## config.mk

```make
export PLATFORM = ihp-sg13g2
export DESIGN_NAME = led_scan_mux
export DESIGN_NICKNAME = d
export VERILOG_FILES = /design/src/rtl/led_mux_pkg.sv /design/src/rtl/led_scan_prescaler.sv /design/src/rtl/led_scan_mux.sv
export SDC_FILE = /design/constraint.sdc
export NUM_CORES = 1
export LEC_CHECK = 0
export BUFFER_PORTS_ARGS = -buffer_cell sg13g2_buf_2
export CAP_MARGIN = 10
export CELL_PAD_IN_SITES_DETAIL_PLACEMENT = 0
export CELL_PAD_IN_SITES_GLOBAL_PLACEMENT = 1
export CORE_ASPECT_RATIO = 1.75
export CORE_MARGIN = 22
export CORE_UTILIZATION = 40
export DETAILED_ROUTE_END_ITERATION = 10
export PLACE_DENSITY = 0.82
export SYNTH_ARGS = -nofsm -noshare
export SYNTH_HDL_FRONTEND = slang
export SYNTH_HIERARCHICAL = 1
export SYNTH_SLANG_ARGS = --single-unit
```

## constraint.sdc

```tcl
create_clock -name clk -period 1.9 [get_ports clk]
set_input_delay 0.57 -clock clk [delete_from_list [all_inputs] [get_ports clk]]
set_output_delay 0.57 -clock clk [all_outputs]
set_load 0.02 [all_outputs]
```

## src/rtl/led_mux_pkg.sv

```systemverilog
// Shared types and constants for the LED scan multiplexer: state encoding,
// a constant clog2 and the all-off segment pattern for common-anode displays.
package led_mux_pkg;

  typedef enum logic {
    BLANK = 1'b0,
    SHOW  = 1'b1
  } scan_state_t;

  // Segments are active-low on common-anode parts, so all ones means dark.
  localparam logic [63:0] BLANK_SEG_ALL = '1;

  function automatic int clog2(input int value);
    int r;
    r = 0;
    while ((1 << r) < value) r++;
    return r;
  endfunction

endpackage

```

## src/rtl/led_scan_prescaler.sv

```systemverilog
// Scan-rate prescaler: counts 0..PRESCALE-1 and pulses tick on the last count.
// tick is decoded from the counter register; no backpressure, free-running.
module led_scan_prescaler
  import led_mux_pkg::*;
#(
  parameter int PRESCALE = 50000
) (
  input  logic clk,
  input  logic rst_n,
  output logic tick
);

  localparam int CW = (clog2(PRESCALE) < 1) ? 1 : clog2(PRESCALE);
  localparam logic [CW-1:0] CNT_LAST = CW'(PRESCALE - 1);

  logic [CW-1:0] cnt_q, cnt_d;

  always_comb begin
    tick  = (cnt_q == CNT_LAST);
    cnt_d = tick ? '0 : cnt_q + CW'(1);
  end

  always_ff @(posedge clk or negedge rst_n) begin
    if (!rst_n) cnt_q <= '0;
    else        cnt_q <= cnt_d;
  end

endmodule

```

## src/rtl/led_scan_mux.sv

```systemverilog
// Multi-digit LED scanner with blanking, per-digit enable and optional PWM dimming
// (LED_SCAN_MUX_BRIGHTNESS_EN); outputs are registered, updated on the slot edge, no backpressure.
module led_scan_mux
  import led_mux_pkg::*;
#(
  parameter int NUM_DIGITS  = 8,
  parameter int SEG_W       = 8,
  parameter int PRESCALE    = 50000,
  parameter int DWELL_TICKS = 4,
  parameter int BLANK_TICKS = 1,
  parameter logic [SEG_W-1:0] BLANK_SEG = BLANK_SEG_ALL[SEG_W-1:0]
) (
  input  logic                        clk,
  input  logic                        rst_n,
  input  logic [NUM_DIGITS*SEG_W-1:0] seg_in,
  input  logic [NUM_DIGITS-1:0]       dig_en,
`ifdef LED_SCAN_MUX_BRIGHTNESS_EN
  input  logic [3:0]                  brightness,
`endif
  output logic [NUM_DIGITS-1:0]       sel_n,
  output logic [SEG_W-1:0]            seg_out,
  output logic                        frame_start
);

  localparam int IW    = clog2(NUM_DIGITS);
  localparam int MAX_T = (DWELL_TICKS > BLANK_TICKS) ? DWELL_TICKS : BLANK_TICKS;
  localparam int PW    = clog2(MAX_T + 1);
  localparam logic [IW-1:0] IDX_LAST = IW'(NUM_DIGITS - 1);
  localparam logic [PW-1:0] DW_LAST  = PW'(DWELL_TICKS - 1);
  localparam logic [PW-1:0] BT_LAST  = PW'((BLANK_TICKS > 0) ? BLANK_TICKS - 1 : 0);

  logic tick;

  led_scan_prescaler #(
    .PRESCALE(PRESCALE)
  ) u_prescaler (
    .clk  (clk),
    .rst_n(rst_n),
    .tick (tick)
  );

  scan_state_t           state_q, state_d;
  logic [PW-1:0]         phase_q, phase_d;
  logic [IW-1:0]         idx_q, idx_d, nxt_idx;
  logic                  first_q, first_d;
  logic [NUM_DIGITS-1:0] sel_hold_q, sel_hold_d;
  logic [NUM_DIGITS-1:0] sel_n_q, sel_n_d;
  logic [SEG_W-1:0]      seg_q, seg_d;
  logic                  frame_q, frame_d;
  logic                  show_entry, blank_entry;

  // All transitions happen on a tick, so with no blanking the first slot
  // is still a full DWELL_TICKS*PRESCALE long.
  always_comb begin
    state_d     = state_q;
    phase_d     = phase_q;
    idx_d       = idx_q;
    first_d     = first_q;
    sel_hold_d  = sel_hold_q;
    seg_d       = seg_q;
    frame_d     = 1'b0;
    show_entry  = 1'b0;
    blank_entry = 1'b0;
    nxt_idx     = (first_q || idx_q == IDX_LAST) ? '0 : idx_q + IW'(1);

    if (tick) begin
      phase_d = phase_q + PW'(1);
      case (state_q)
        BLANK: if (phase_q == BT_LAST) show_entry = 1'b1;
        SHOW: begin
          if (phase_q == DW_LAST) begin
            if (BLANK_TICKS > 0) blank_entry = 1'b1;
            else                 show_entry  = 1'b1;
          end
        end
        default: ;
      endcase
    end

    if (show_entry) begin
      state_d = SHOW;
      phase_d = '0;
      idx_d   = nxt_idx;
      first_d = 1'b0;
      frame_d = (nxt_idx == '0);
      // Disabled digits still consume their slot to keep the refresh rate fixed.
      if (dig_en[nxt_idx]) begin
        sel_hold_d = ~(NUM_DIGITS'(1) << nxt_idx);
        seg_d      = seg_in[nxt_idx*SEG_W +: SEG_W];
      end else begin
        sel_hold_d = '1;
        seg_d      = BLANK_SEG;
      end
    end

    if (blank_entry) begin
      state_d    = BLANK;
      phase_d    = '0;
      sel_hold_d = '1;
      seg_d      = BLANK_SEG;
    end
  end

`ifdef LED_SCAN_MUX_BRIGHTNESS_EN
  logic [3:0] pwm_q, pwm_d;

  // Gate against the next PWM value so the pad register stays in step with it.
  always_comb begin
    pwm_d   = (pwm_q == 4'd14) ? 4'd0 : pwm_q + 4'd1;
    sel_n_d = (pwm_d < brightness) ? sel_hold_d : '1;
  end

  always_ff @(posedge clk or negedge rst_n) begin
    if (!rst_n) pwm_q <= 4'd0;
    else        pwm_q <= pwm_d;
  end
`else
  always_comb begin
    sel_n_d = sel_hold_d;
  end
`endif

  always_ff @(posedge clk or negedge rst_n) begin
    if (!rst_n) begin
      state_q    <= BLANK;
      phase_q    <= '0;
      idx_q      <= '0;
      first_q    <= 1'b1;
      sel_hold_q <= '1;
      sel_n_q    <= '1;
      seg_q      <= BLANK_SEG;
      frame_q    <= 1'b0;
    end else begin
      state_q    <= state_d;
      phase_q    <= phase_d;
      idx_q      <= idx_d;
      first_q    <= first_d;
      sel_hold_q <= sel_hold_d;
      sel_n_q    <= sel_n_d;
      seg_q      <= seg_d;
      frame_q    <= frame_d;
    end
  end

  assign sel_n       = sel_n_q;
  assign seg_out     = seg_q;
  assign frame_start = frame_q;

endmodule

```

Word level (Yosys, flattened, before mapping). Index checks and enable logic that the tools add are counted. Widths: inputs -> output; s select.

Register bits after elaboration: 41. Bits in latches: 0. Bits in writable memories: 0. ROM bits: 0. Input bits: 74. Output and inout port bits: 17. Word-level logic and storage cells: 45. Memories: 0.

Add/sub/neg operators: 3. Multipliers: 0. Divide/modulo/power cells: 0. Order comparisons: 1. Equal/unequal tests: 3. Shift-type cells: 2. Mux-type cells: 22. Bitwise operators: 1. Reduce and logical (&&, ||, !) cells: 5.

Operator list (number): $shiftx 64x7->8 (1); $mux 8 (6); $add 16x1->16 const B (1); $eq 16x16->1 const B (1); $mux 16 (1); $mux 3 (4); $mux 1 (10); $not 8->8 (1); $shl 1x3->8 const A (1); $add 3x1->3 const B (2); $logic_not 3->1 (2); $lt 3x4->1 const B (1); $bmux 1 s3 (1); $eq 3x2->1 const B (1); $eq 3x3->1 const B (1); $reduce_bool 3->1 (1); $reduce_bool 2->1 (1); $logic_or 1x1->1 (1).

Longest topological paths before layout. Gate-level depths: netlist of run 1.

Depth after elaboration: 8. Gate-level depth with buffers: 9. Mapped depth without buffers: 8.

Hierarchy. Netlist of run 1, hierarchy kept.

By module, submodules not included: led_scan_mux (times used 1, cells each 251, area an instance 3432.5 µm²); led_scan_prescaler (times used 1, cells each 68, area an instance 1346.3 µm²).

Least setup slack after synthesis of run 1. No wires, ideal clock.

Kind: reg-to-reg. Start point: register u_prescaler.cnt_q[11]. End point: register sel_n_q[5], in the netlist sel_n[5]. Setup time: 0.116 ns. Arrival time: 1.499 ns. Required time: 1.784 ns. Setup slack: 0.285 ns. Cell stages (with the launch flop): 10. Clock period less this slack: 1.615 ns. Cells stage by stage: dfrbpq_1 > nor4_1 > nand3b_1 > nor4_2 > nor2b_1 > and2_1 > buf_1 > and4_1 > a22oi_1 > inv_1.

Word-level cells in the longest chain between the ends: 3. Elaborated cells on any way between the ends: 5.

Ends and longest elaborated chain: start: declaration (line led_scan_prescaler.sv:16) `logic [CW-1:0] cnt_q, cnt_d;`; start signal: assignment (line led_scan_prescaler.sv:25) `else cnt_q <= cnt_d;`; $eq 16x16->1 * (line led_scan_prescaler.sv:19) `tick = (cnt_q == CNT_LAST);`; named net tick (line led_scan_mux.sv:32) `logic tick;`; $mux 1 (line led_scan_mux.sv:66) `if (tick) begin`; $mux 8 / $reduce_bool 2->1 (equally long branches); end signal: assignment (line led_scan_mux.sv:139) `sel_n_q <= sel_n_d;`; end: declaration (line led_scan_mux.sv:47) `logic [NUM_DIGITS-1:0] sel_n_q, sel_n_d;`.

The timed path passes the listed nets; every way through them passes the cells marked *. A chain may end at the register's enable or synchronous reset.

Worst setup path in the final report of run 1.
Start point: register u_prescaler.cnt_q[5]. End point: register seg_q[1], in the netlist seg_out[1].

Word-level cells in the longest chain between the ends: 3. Elaborated cells on any way between the ends: 5.

Ends and longest elaborated chain: $eq 16x16->1 * (line led_scan_prescaler.sv:19); named net tick (line led_scan_mux.sv:32); $mux 1 (line led_scan_mux.sv:66); $mux 8 / $reduce_bool 2->1 (equally long branches); end signal: assignment (line led_scan_mux.sv:140) `seg_q <= seg_d;`; end: declaration (line led_scan_mux.sv:48) `logic [SEG_W-1:0] seg_q, seg_d;`.

Marks and branches as above.

==> impl_metrics.env, run 1 <==
export IMPL_outcome="finished clean"
export IMPL_power_leakage_nw=397
export IMPL_rows=38
export IMPL_power_share_clock=0.327
export IMPL_reg2regPathDepth=8
export IMPL_power_switching_mw=0.265
export IMPL_holdBufCountCts=0
export IMPL_routed_wl_metal4_um=401
export IMPL_ys_seq_area_frac=0.420
export IMPL_reg_area_um2=2010
export IMPL_grt_first_pass_wirelength_um=17000
export IMPL_drt_iter0_drc=112
export IMPL_globalRoutemetal4Util=0
export IMPL_min_period_ns=1.62
export IMPL_design_power_total_mw=1.80
export IMPL_well_tap_count=0
export IMPL_clock_latency_ns=0.17
export IMPL_cp_data_arrival_time_ns=1.65
export IMPL_globalRoute_busiestLayer="Metal2"
export IMPL_route_final_wire_length_um=11100
export IMPL_hold_path_startpoint="seg_out[4]$_DFFE_PN1P_"
export IMPL_maximum_capacitance_violations=0
export IMPL_coreArea_um2=11800
export IMPL_hold_path_depth=2
export IMPL_rsz0062_at_grt="no"
export IMPL_detail_route_wl_per_cell_um=25.4
export IMPL_p_comb_frac=0.055
export IMPL_startpoint_type="flop"
export IMPL_hold_path_class="flop to flop"
export IMPL_synth_warning_count=4
export IMPL_final_net_count=506
export IMPL_die_y_um=189
export IMPL_dieArea_um2=23900
export IMPL_via_count_of_the_first_global_routing_pass=2463
export IMPL_layout_area_overhead_vs_synth_pct=22.1
export IMPL_netlist_area_um2=4780
export IMPL_seq_power_share=0.619
export IMPL_worst_ir_drop_vdd_mv=2.38
export IMPL_cts_root_to_sink_buffers=2
export IMPL_boundaryPins=91
export IMPL_clk_pin_slew_worst_paths_ns=0.03
export IMPL_finalClockSkew_ns=0.00309
export IMPL_grt_metal2_usage=0.181
export IMPL_final_hold_viol_count=0
export IMPL_slew_headroom=0.827
export IMPL_via_per_inst=5.62
export IMPL_post_cts_setup_buffer_count=0
export IMPL_vias=2457
export IMPL_internal_power_mw=1.53
export IMPL_synthesis_nets=393
export IMPL_total_area_of_multi_input_combinational_cells_um2=2380
export IMPL_post_detailed_route_count_of_antenna_violating_nets=0
export IMPL_metal3_wirelength_um=4390
export IMPL_hold_end="seg_out[4]$_DFFE_PN1P_"
export IMPL_yosys_cell_types=30
export IMPL_antenna_found_initial=0
export IMPL_setup_viol=0
export IMPL_postSynthCellCount=319
export IMPL_ys_ff_latch=41
export IMPL_cp_required_ns=1.93
export IMPL_ctsHtreeMaxLevel=3
export IMPL_postSynthAreaPerCell_um2=15.0
export IMPL_final_layout_size_suffix_gt1_frac=0.236
export IMPL_post_dp_hpwl_um=9410
export IMPL_globalplace_congestion=0.591
export IMPL_power_density_nw_per_um2=309
export IMPL_sw_frac_of_total=0.147
export IMPL_r2r_slack_ns=0.28
export IMPL_grt_total_usage=0.0648
export IMPL_final_max_slew_violation_count=0
export IMPL_timing_rr_end="seg_out[1]$_DFFE_PN1P_"
export IMPL_io_buffer_count=90
export IMPL_grtUsagemetal3=0.0886
export IMPL_grt_max_degree=9
export IMPL_gr_total_overflow=0
export IMPL_tritoncts_num_buffers=9
export IMPL_drt_pass1_iter_count=4
export IMPL_finalCritPeriodShare=0.853
export IMPL_ctsRootBufferMaster="sg13g2_buf_8"
export IMPL_cts_sinks=41
export IMPL_fmaxAchievable_mhz=617
export IMPL_fin_setup_tns_ns=0
export IMPL_fp_dieW_um=127
export IMPL_worst_setup_path_end_kind="flop"
export IMPL_drv_fanout=0
export IMPL_crit_path_kind="flop to flop"
export IMPL_worst_path_max_fanout=8
export IMPL_r2r_start="u_prescaler/cnt_q[5]$_DFF_PN0_"
export IMPL_fillers=733
export IMPL_n_antenna_cell=0
export IMPL_start_util=0.405
export IMPL_drc=0
export IMPL_cts_tree="built"
export IMPL_post_cts_resized_instances=0
export IMPL_worstMarginPinSlew_ns=0.434
export IMPL_routedLengthmetal2_um=6320
## cell type report
type                       count  area share
multi-input combinational    230       0.407
clock buffer                   9      0.0364
inverter                      30      0.0280
timing repair buffer         120       0.178
sequential                    41       0.344
clock inverter                 7     0.00653
## power groups by stage
stage	combinational, mW	sequential, mW	clock, mW
after global placement	0.0963	1.12	0
after CTS	0.0986	1.11	0.601
after floorplan	0.0317	1.12	0
final	0.0985	1.11	0.588
after global routing	0.107	1.11	0.636
after detailed placement	0.0984	1.12	0
## placed cells by master (no fill, tap or decap), drive strengths merged
master	synthesis	final
nand4	11	11
mux2	21	21
nand3	16	16
nor2b	5	5
o21ai	40	40
a22oi	8	8
nand3b	1	1
dfrbpq	41	41
nand2	40	40
nand2b	18	18
xnor2	13	13
inv	30	37
nor2	12	12
nor4	5	5
and4	1	1
and2	4	4
nor3	4	4
a21o	1	1
a21oi	14	14
buf	18	129
xor2	5	5
a221oi	1	1
or2	7	7
and3	3	3
## metal layers
| metal | part of all wire | vias to the layer above |
|---|---|---|
| Metal1 | - | 1348 |
| Metal2 | 0.57 | 1063 |
| Metal3 | 0.39 | 46 |
| Metal4 | 0.036 | 0 |
| Metal5 | 0 | - |
## registers in the layout, indices dropped and copies added, names as in the netlist
signal / cells
idx_q: 3
first_q: 1
u_prescaler/cnt_q: 16
sel_n: 8
seg_out: 8
frame_start: 1
state_q: 1
phase_q: 3
## worst max path at each step
stage / startpoint / end / slack (ns) / cells past startpoint
5_1_grt: u_prescaler/cnt_q[5]$_DFF_PN0_ / seg_out[1]$_DFFE_PN1P_ / 0.1 / 8
3_3_place_gp: dig_en[3] / seg_out[1]$_DFFE_PN1P_ / 0.27 / 6
2_1_floorplan: u_prescaler/cnt_q[11]$_DFF_PN0_ / sel_n[5]$_DFFE_PN1P_ / 0.29 / 9
4_1_cts: u_prescaler/cnt_q[5]$_DFF_PN0_ / seg_out[1]$_DFFE_PN1P_ / 0.26 / 8
6_report: u_prescaler/cnt_q[5]$_DFF_PN0_ / seg_out[1]$_DFFE_PN1P_ / 0.28 / 8
3_5_place_dp: dig_en[1] / seg_out[1]$_DFFE_PN1P_ / 0.23 / 6
## metrics by stage
stage,hold slack [ns],std cells,util,setup WS [ns],area [um^2]
4_1_cts,0.286,437,0.495,0.263,5840
6_report,0.284,437,0.495,0.280,5840
5_1_grt,0.303,437,0.495,0.0992,5840
3_3_place_gp,0.273,421,0.474,0.273,5580
2_1_floorplan,0.261,319,-,0.285,4780
3_5_place_dp,0.278,421,0.474,0.229,5580
## critical path: stages (launching register included)
cell	delay (ns)
sg13g2_dfrbpq_1	0.21
sg13g2_nor4_1	0.16
sg13g2_nand3b_1	0.13
sg13g2_nor4_2	0.17
sg13g2_nor2b_1	0.16
sg13g2_nand2_1	0.17
sg13g2_a21oi_1	0.11
sg13g2_o21ai_1	0.23
sg13g2_o21ai_1	0.14
## synthesized netlist by cell type, drive strengths merged
library cell,instances,share of area
a21o,1,0.0027
a21oi,14,0.027
a221oi,1,0.0030
a22oi,8,0.018
and2,4,0.0076
and3,3,0.0080
and4,1,0.0030
buf,18,0.048
dfrbpq,41,0.42
inv,30,0.034
mux2,21,0.080
nand2,40,0.061
nand2b,18,0.034
nand3,16,0.030
nand3b,1,0.0027
nand4,11,0.025
nor2,12,0.018
nor2b,5,0.0095
nor3,4,0.0076
nor4,5,0.016
o21ai,40,0.076
or2,7,0.013
xnor2,13,0.039
xor2,5,0.015
## cell families (layout without fill, tap and decap cells)
logic type,after synthesis,in the layout,synth area share
simple gates,127,127,0.236
buf+inv,48,166,0.0824
xor+xnor,18,18,0.0547
flops,41,41,0.420
compound gates,64,64,0.126
mux,21,21,0.0801
No activity file was read; power rests on OpenSTA's default activity.
==> run 2: changes to the inputs <==
--- a/config.mk
+++ b/config.mk
@@ -15,3 +15,5 @@
 export DETAILED_ROUTE_END_ITERATION = 10
+export GPL_ROUTABILITY_DRIVEN = 0
 export PLACE_DENSITY = 0.82
+export SETUP_SLACK_MARGIN = 0.05
 export SYNTH_ARGS = -nofsm -noshare
==> constraint.sdc (replaced) <==
create_clock -name clk -period 1.9 [get_ports clk]
set_input_delay 0.38 -clock clk [delete_from_list [all_inputs] [get_ports clk]]
set_output_delay 0.38 -clock clk [all_outputs]
set_load 0.02 [all_outputs]
==> run 2 against run 1 <==
Effect of this change:
- fmax shrank 2.1%
- first-iteration DRC count grew 29%
- cell count is 0.46% lower
- combinational power about the same
- setup slack lost 0.035 ns
- clock skew is 0.00061 ns lower
- hold slack got worse by 0.0019 ns
- sequential power hardly changed
- utilization hardly changed
- global-route usage rose by 0.10 points
- design area about the same
- sequential cell count stayed put
- largest power group unchanged
==> impl_metrics.env, run 2 (synthesis results as in run 1) <==
export IMPL_start_util=0.405
export IMPL_dp_cells=418
export IMPL_antenna_found_initial=0
export IMPL_grt_total_usage=0.0658
export IMPL_fmaxAchievable_mhz=604
export IMPL_cts_root_to_sink_buffers=2
export IMPL_postLayoutCellArea_um2=5830
export IMPL_power_leakage_nw=393
export IMPL_post_detailed_route_count_of_antenna_violating_nets=0
export IMPL_startpoint_type="flop"
export IMPL_boundaryPins=91
export IMPL_area_after_detailed_placement_um2=5570
export IMPL_clock_latency_ns=0.17
export IMPL_via_per_inst=5.69
export IMPL_grt_first_pass_wirelength_um=17300
export IMPL_final_hold_viol_count=0
export IMPL_n_antenna_cell=0
export IMPL_worst_setup_path_end_kind="flop"
export IMPL_hold_path_class="flop to flop"
export IMPL_holdBufCountCts=0
export IMPL_layout_setup_ws_ns=0.245
export IMPL_rows=38
export IMPL_post_cts_resized_instances=0
export IMPL_cts_sinks=41
export IMPL_leading_cell_types_in_the_layout_fill_and_taps_excluded="sg13g2_buf_2 (93), sg13g2_dfrbpq_1 (41), sg13g2_nand2_1 (40), sg13g2_o21ai_1 (40), sg13g2_inv_1 (37)"
export IMPL_largest_register="u_prescaler/cnt_q"
export IMPL_slew_headroom=0.856
export IMPL_cpLargestDelayFamily="simple AND/OR/NAND/NOR gates"
export IMPL_grt_max_degree=9
export IMPL_dieArea_um2=23900
export IMPL_placement_setup_worst_slack_ns=0.161
export IMPL_crit_path_kind="flop to flop"
export IMPL_ctsRootBufferMaster="sg13g2_buf_8"
export IMPL_power_density_nw_per_um2=308
export IMPL_finalCritPeriodShare=0.871
export IMPL_slowest_delay_ns=0.23
export IMPL_fp_dieW_um=127
export IMPL_worstSetupPathDepth=9
export IMPL_finalClockSkew_ns=0.00247
export IMPL_die_y_um=189
export IMPL_via_count_of_the_first_global_routing_pass=2485
export IMPL_hold_ws_ns=0.282
export IMPL_fin_cells=435
export IMPL_maximum_capacitance_violations=0
export IMPL_worst_path_max_fanout=8
export IMPL_layout_area_overhead_vs_synth_pct=22.0
export IMPL_detail_route_wl_per_cell_um=25.6
export IMPL_final_max_slew_violation_count=0
export IMPL_final_net_count=504
export IMPL_drt_pass1_iter_count=4
export IMPL_drv_fanout=0
export IMPL_rsz0062_at_grt="no"
export IMPL_outcome="finished clean"
export IMPL_mostFrequentLayoutCell="sg13g2_buf_2"
export IMPL_largest_register_ff_count=16
export IMPL_cp_data_arrival_time_ns=1.69
export IMPL_fin_setup_tns_ns=0
export IMPL_reg2regPathDepth=9
export IMPL_path_buf_inv=1
export IMPL_coreArea_um2=11800
export IMPL_io_buffer_count=90
export IMPL_min_period_ns=1.66
export IMPL_well_tap_count=0
export IMPL_worstMarginPinSlew_ns=0.362
export IMPL_final_layout_size_suffix_gt1_frac=0.244
export IMPL_worst_ir_drop_vdd_mv=4.63
export IMPL_vias=2474
export IMPL_gr_total_overflow=0
export IMPL_cp_slowest_cell="sg13g2_nor2b_1"
export IMPL_clk_pin_slew_worst_paths_ns=0.03
export IMPL_drt_iter0_drc=145
export IMPL_cts_tree="built"
export IMPL_hold_path_depth=2
export IMPL_post_cts_setup_buffer_count=0
export IMPL_post_dp_hpwl_um=9510
export IMPL_ctsHtreeMaxLevel=3
export IMPL_cp_required_ns=1.94
export IMPL_setup_viol=0
export IMPL_route_final_wire_length_um=11200
export IMPL_critical_path_most_common_cell="sg13g2_o21ai_1"
export IMPL_drc=0
export IMPL_tritoncts_num_buffers=9
export IMPL_crit_chain="nor4_1 -> nand3b_1 -> nor4_2 -> nor2b_1 -> nand2_1 -> a21oi_1 -> o21ai_1 -> buf_4 -> o21ai_1"
run 2: cell types whose count changed in the layout (fill, tap and decap cells not counted), sizes merged:
cell | before | now
buf | 129 | 127
run 2: layout make-up:
class                           count  area (um^2)
Clock buffer                        9          212
Multi-Input combinational cell    230         2380
Clock inverter                      7         38.1
Sequential cell                    41         2010
Timing Repair Buffer              118         1030
Fill cell                         767         5960
Inverter                           30          163
run 2: report_power, final:
| group | switching (mW) | internal, mW | total (mW) |
|---|---|---|---|
| clock network | 0.225 | 0.359 | 0.584 |
| logic | 0.0367 | 0.0618 | 0.0985 |
| registers | 0 | 1.11 | 1.11 |
| total | 0.262 | 1.53 | 1.80 |
run 2: worst reg2reg max path: stages (launching register included):
cell             delay [ns]
sg13g2_dfrbpq_1        0.22
sg13g2_nor4_1          0.17
sg13g2_nand3b_1        0.15
sg13g2_nor4_2          0.20
sg13g2_nor2b_1         0.23
sg13g2_nand2_1         0.20
sg13g2_a21oi_1         0.11
sg13g2_o21ai_1         0.06
sg13g2_buf_4           0.10
sg13g2_o21ai_1         0.09
run 2: final timing paths:
path | start | endpoint | slack (ns)
max | u_prescaler/cnt_q[11]$_DFF_PN0_ | seg_out[0]$_DFFE_PN1P_ | 0.24
min | sel_n[3]$_DFFE_PN1P_ | sel_n[3]$_DFFE_PN1P_ | 0.28
max reg2reg | u_prescaler/cnt_q[11]$_DFF_PN0_ | seg_out[0]$_DFFE_PN1P_ | 0.24
min reg2reg | sel_n[3]$_DFFE_PN1P_ | sel_n[3]$_DFFE_PN1P_ | 0.28
max in group asynchronous | rst_n | sel_n[6]$_DFFE_PN1P_ | 0.94
min in group asynchronous | rst_n | u_prescaler/cnt_q[12]$_DFF_PN0_ | 0.45
run 2: per-stage QoR:
| stage | power, mW | util |
|---|---|---|
| after CTS | 1.81 | 0.493 |
| after detailed placement | 1.22 | 0.472 |
| after global routing | 1.85 | 0.495 |
| after floorplan | 1.16 | - |
| after global placement | 1.22 | 0.472 |
| final | 1.80 | 0.495 |
run 2: layer usage:
layer,routed length (um),GRT usage,vias up
Metal1,-,-,1351
Metal2,6760,0.186,1095
Metal3,4330,0.0883,28
Metal4,71,0,0
Metal5,0,0,-
==> run 3: changes to the inputs <==
Settings changed: MAX_ROUTING_LAYER from default to Metal4.
==> run 3 against run 2 <==
Effect of this change:
- die area did not move
- clock skew is essentially flat
- power about the same
- non-clock buffer count did not move
- register-to-register slack about the same
- clock power about the same
- critical path depth is the same
- cell count did not move
- hold slack about the same
- sequential cell count unchanged
- sequential share of layout area did not move
- largest cell class unchanged
- largest power group unchanged
- highest routed layer unchanged
==> impl_metrics.env, run 3 (synthesis results as in run 1) <==
export IMPL_outcome="finished clean"
export IMPL_min_period_ns=1.65
export IMPL_crit_chain="nor4_1 -> nand3b_1 -> nor4_2 -> nor2b_1 -> nand2_1 -> a21oi_1 -> o21ai_1 -> buf_4 -> o21ai_1"
export IMPL_path_buf_inv=1
export IMPL_largest_register_ff_count=16
export IMPL_worst_ir_drop_vdd_mv=4.64
export IMPL_power_switching_mw=0.262
export IMPL_crit_path_kind="flop to flop"
export IMPL_ctsRootBufferMaster="sg13g2_buf_8"
export IMPL_well_tap_count=0
export IMPL_layout_area_overhead_vs_synth_pct=22.0
export IMPL_drv_fanout=0
export IMPL_route_final_wire_length_um=11200
export IMPL_coreArea_um2=11800
export IMPL_largest_register="u_prescaler/cnt_q"
export IMPL_ctsHtreeMaxLevel=3
export IMPL_worstSetupPathDepth=9
export IMPL_via_per_inst=5.65
export IMPL_via_count_of_the_first_global_routing_pass=2504
export IMPL_cpLargestDelayFamily="simple AND/OR/NAND/NOR gates"
export IMPL_grt_total_usage=0.0914
export IMPL_cp_required_ns=1.94
export IMPL_grt_max_degree=9
export IMPL_boundaryPins=91
export IMPL_fmaxAchievable_mhz=605
export IMPL_worst_path_max_fanout=8
export IMPL_maximum_capacitance_violations=0
export IMPL_mostFrequentLayoutCell="sg13g2_buf_2"
export IMPL_worst_setup_path_end_kind="flop"
export IMPL_finalClockSkew_ns=0.00289
export IMPL_worstMarginPinSlew_ns=0.366
export IMPL_drc=0
export IMPL_detail_route_wl_per_cell_um=25.7
export IMPL_final_net_count=504
export IMPL_internal_power_mw=1.53
export IMPL_final_max_slew_violation_count=0
export IMPL_startpoint_type="flop"
export IMPL_die_y_um=189
export IMPL_post_detailed_route_count_of_antenna_violating_nets=0
export IMPL_rsz0062_at_grt="no"
export IMPL_final_layout_size_suffix_gt1_frac=0.244
export IMPL_rows=38
export IMPL_total_area_of_multi_input_combinational_cells_um2=2380
export IMPL_gr_total_overflow=0
export IMPL_fp_dieW_um=127
export IMPL_cp_data_arrival_time_ns=1.69
export IMPL_leading_cell_types_in_the_layout_fill_and_taps_excluded="sg13g2_buf_2 (93), sg13g2_dfrbpq_1 (41), sg13g2_nand2_1 (40), sg13g2_o21ai_1 (40), sg13g2_inv_1 (37)"
export IMPL_fin_setup_tns_ns=0
export IMPL_sw_frac_of_total=0.146
export IMPL_power_leakage_nw=393
export IMPL_fillers=767
export IMPL_cts_sinks=41
export IMPL_critical_path_most_common_cell="sg13g2_o21ai_1"
export IMPL_reg_area_um2=2010
export IMPL_cts_root_to_sink_buffers=2
export IMPL_setup_viol=0
export IMPL_final_hold_viol_count=0
export IMPL_cts_tree="built"
export IMPL_hold_path_class="flop to flop"
export IMPL_vias=2459
export IMPL_p_comb_frac=0.055
export IMPL_start_util=0.405
export IMPL_post_cts_resized_instances=0
export IMPL_cp_slowest_cell="sg13g2_nor2b_1"
export IMPL_power_share_clock=0.325
export IMPL_clock_latency_ns=0.17
export IMPL_clk_pin_slew_worst_paths_ns=0.03
export IMPL_tritoncts_num_buffers=9
export IMPL_drt_pass1_iter_count=4
export IMPL_slew_headroom=0.854
export IMPL_dieArea_um2=23900
export IMPL_seq_power_share=0.620
export IMPL_io_buffer_count=90
export IMPL_slowest_delay_ns=0.23
export IMPL_hold_ws_ns=0.282
export IMPL_n_antenna_cell=0
export IMPL_hold_path_depth=2
export IMPL_grt_first_pass_wirelength_um=17300
export IMPL_reg2regPathDepth=9
export IMPL_power_density_nw_per_um2=308
export IMPL_antenna_found_initial=0
export IMPL_drt_iter0_drc=133
export IMPL_post_dp_hpwl_um=9510
export IMPL_finalCritPeriodShare=0.870
==> run 3: cell counts in the layout (fill, tap and decap cells not counted) <==
Identical to the previous run, type by type.
==> run 3: timing repair <==
| item | CTS | global route |
|---|---|---|
| endpoints found under the setup margin | 0 | 8 |
| setup buffers | 0 | 1 |
| hold buffers | 0 | 0 |
==> run 3: per-layer routing <==
metal	track usage	vias up	wire, um
Metal5	-	-	0
Metal4	0	0	128
Metal3	0.0880	33	4300
Metal2	0.187	1081	6730
Metal1	-	1345	-
==> run 3: final cells by class <==
cell class / count / share of cell area
inverter: 30 / 0.0280
sequential: 41 / 0.344
clock inverter: 7 / 0.00653
clock buffer: 9 / 0.0364
multi-input combinational: 230 / 0.408
timing repair buffer: 118 / 0.177
==> run 3: worst paths after layout <==
check | startpoint | end | slack [ns]
min in group asynchronous | rst_n | u_prescaler/cnt_q[12]$_DFF_PN0_ | 0.45
max in group asynchronous | rst_n | frame_start$_DFF_PN0_ | 0.95
min | sel_n[3]$_DFFE_PN1P_ | sel_n[3]$_DFFE_PN1P_ | 0.28
max | u_prescaler/cnt_q[11]$_DFF_PN0_ | seg_out[0]$_DFFE_PN1P_ | 0.25
min reg2reg | sel_n[3]$_DFFE_PN1P_ | sel_n[3]$_DFFE_PN1P_ | 0.28
max reg2reg | u_prescaler/cnt_q[11]$_DFF_PN0_ | seg_out[0]$_DFFE_PN1P_ | 0.25
==> run 3: power by group through the flow <==
stage	clock (mW)	sequential [mW]	combinational, mW
2_1_floorplan	0	1.12	0.0317
3_3_place_gp	0	1.12	0.0961
3_5_place_dp	0	1.12	0.0985
4_1_cts	0.597	1.11	0.0988
5_1_grt	0.628	1.11	0.107
6_report	0.584	1.11	0.0988
==> run 3: worst register-to-register path: stages (launching register included) <==
cell	delay (ns)
sg13g2_dfrbpq_1	0.22
sg13g2_nor4_1	0.17
sg13g2_nand3b_1	0.15
sg13g2_nor4_2	0.19
sg13g2_nor2b_1	0.23
sg13g2_nand2_1	0.19
sg13g2_a21oi_1	0.11
sg13g2_o21ai_1	0.07
sg13g2_buf_4	0.10
sg13g2_o21ai_1	0.09
==> run 3: metrics by stage <==
stage          cell area, um^2  worst slack (ns)  cells   util  power [mW]
6_report                  5830             0.246    435  0.495        1.80
5_1_grt                   5830            0.0626    435  0.495        1.85
4_1_cts                   5820             0.145    434  0.493        1.81
3_5_place_dp              5570             0.161    418  0.472        1.22
3_3_place_gp              5570             0.235    418  0.472        1.22
2_1_floorplan             4780             0.285    319      -        1.16
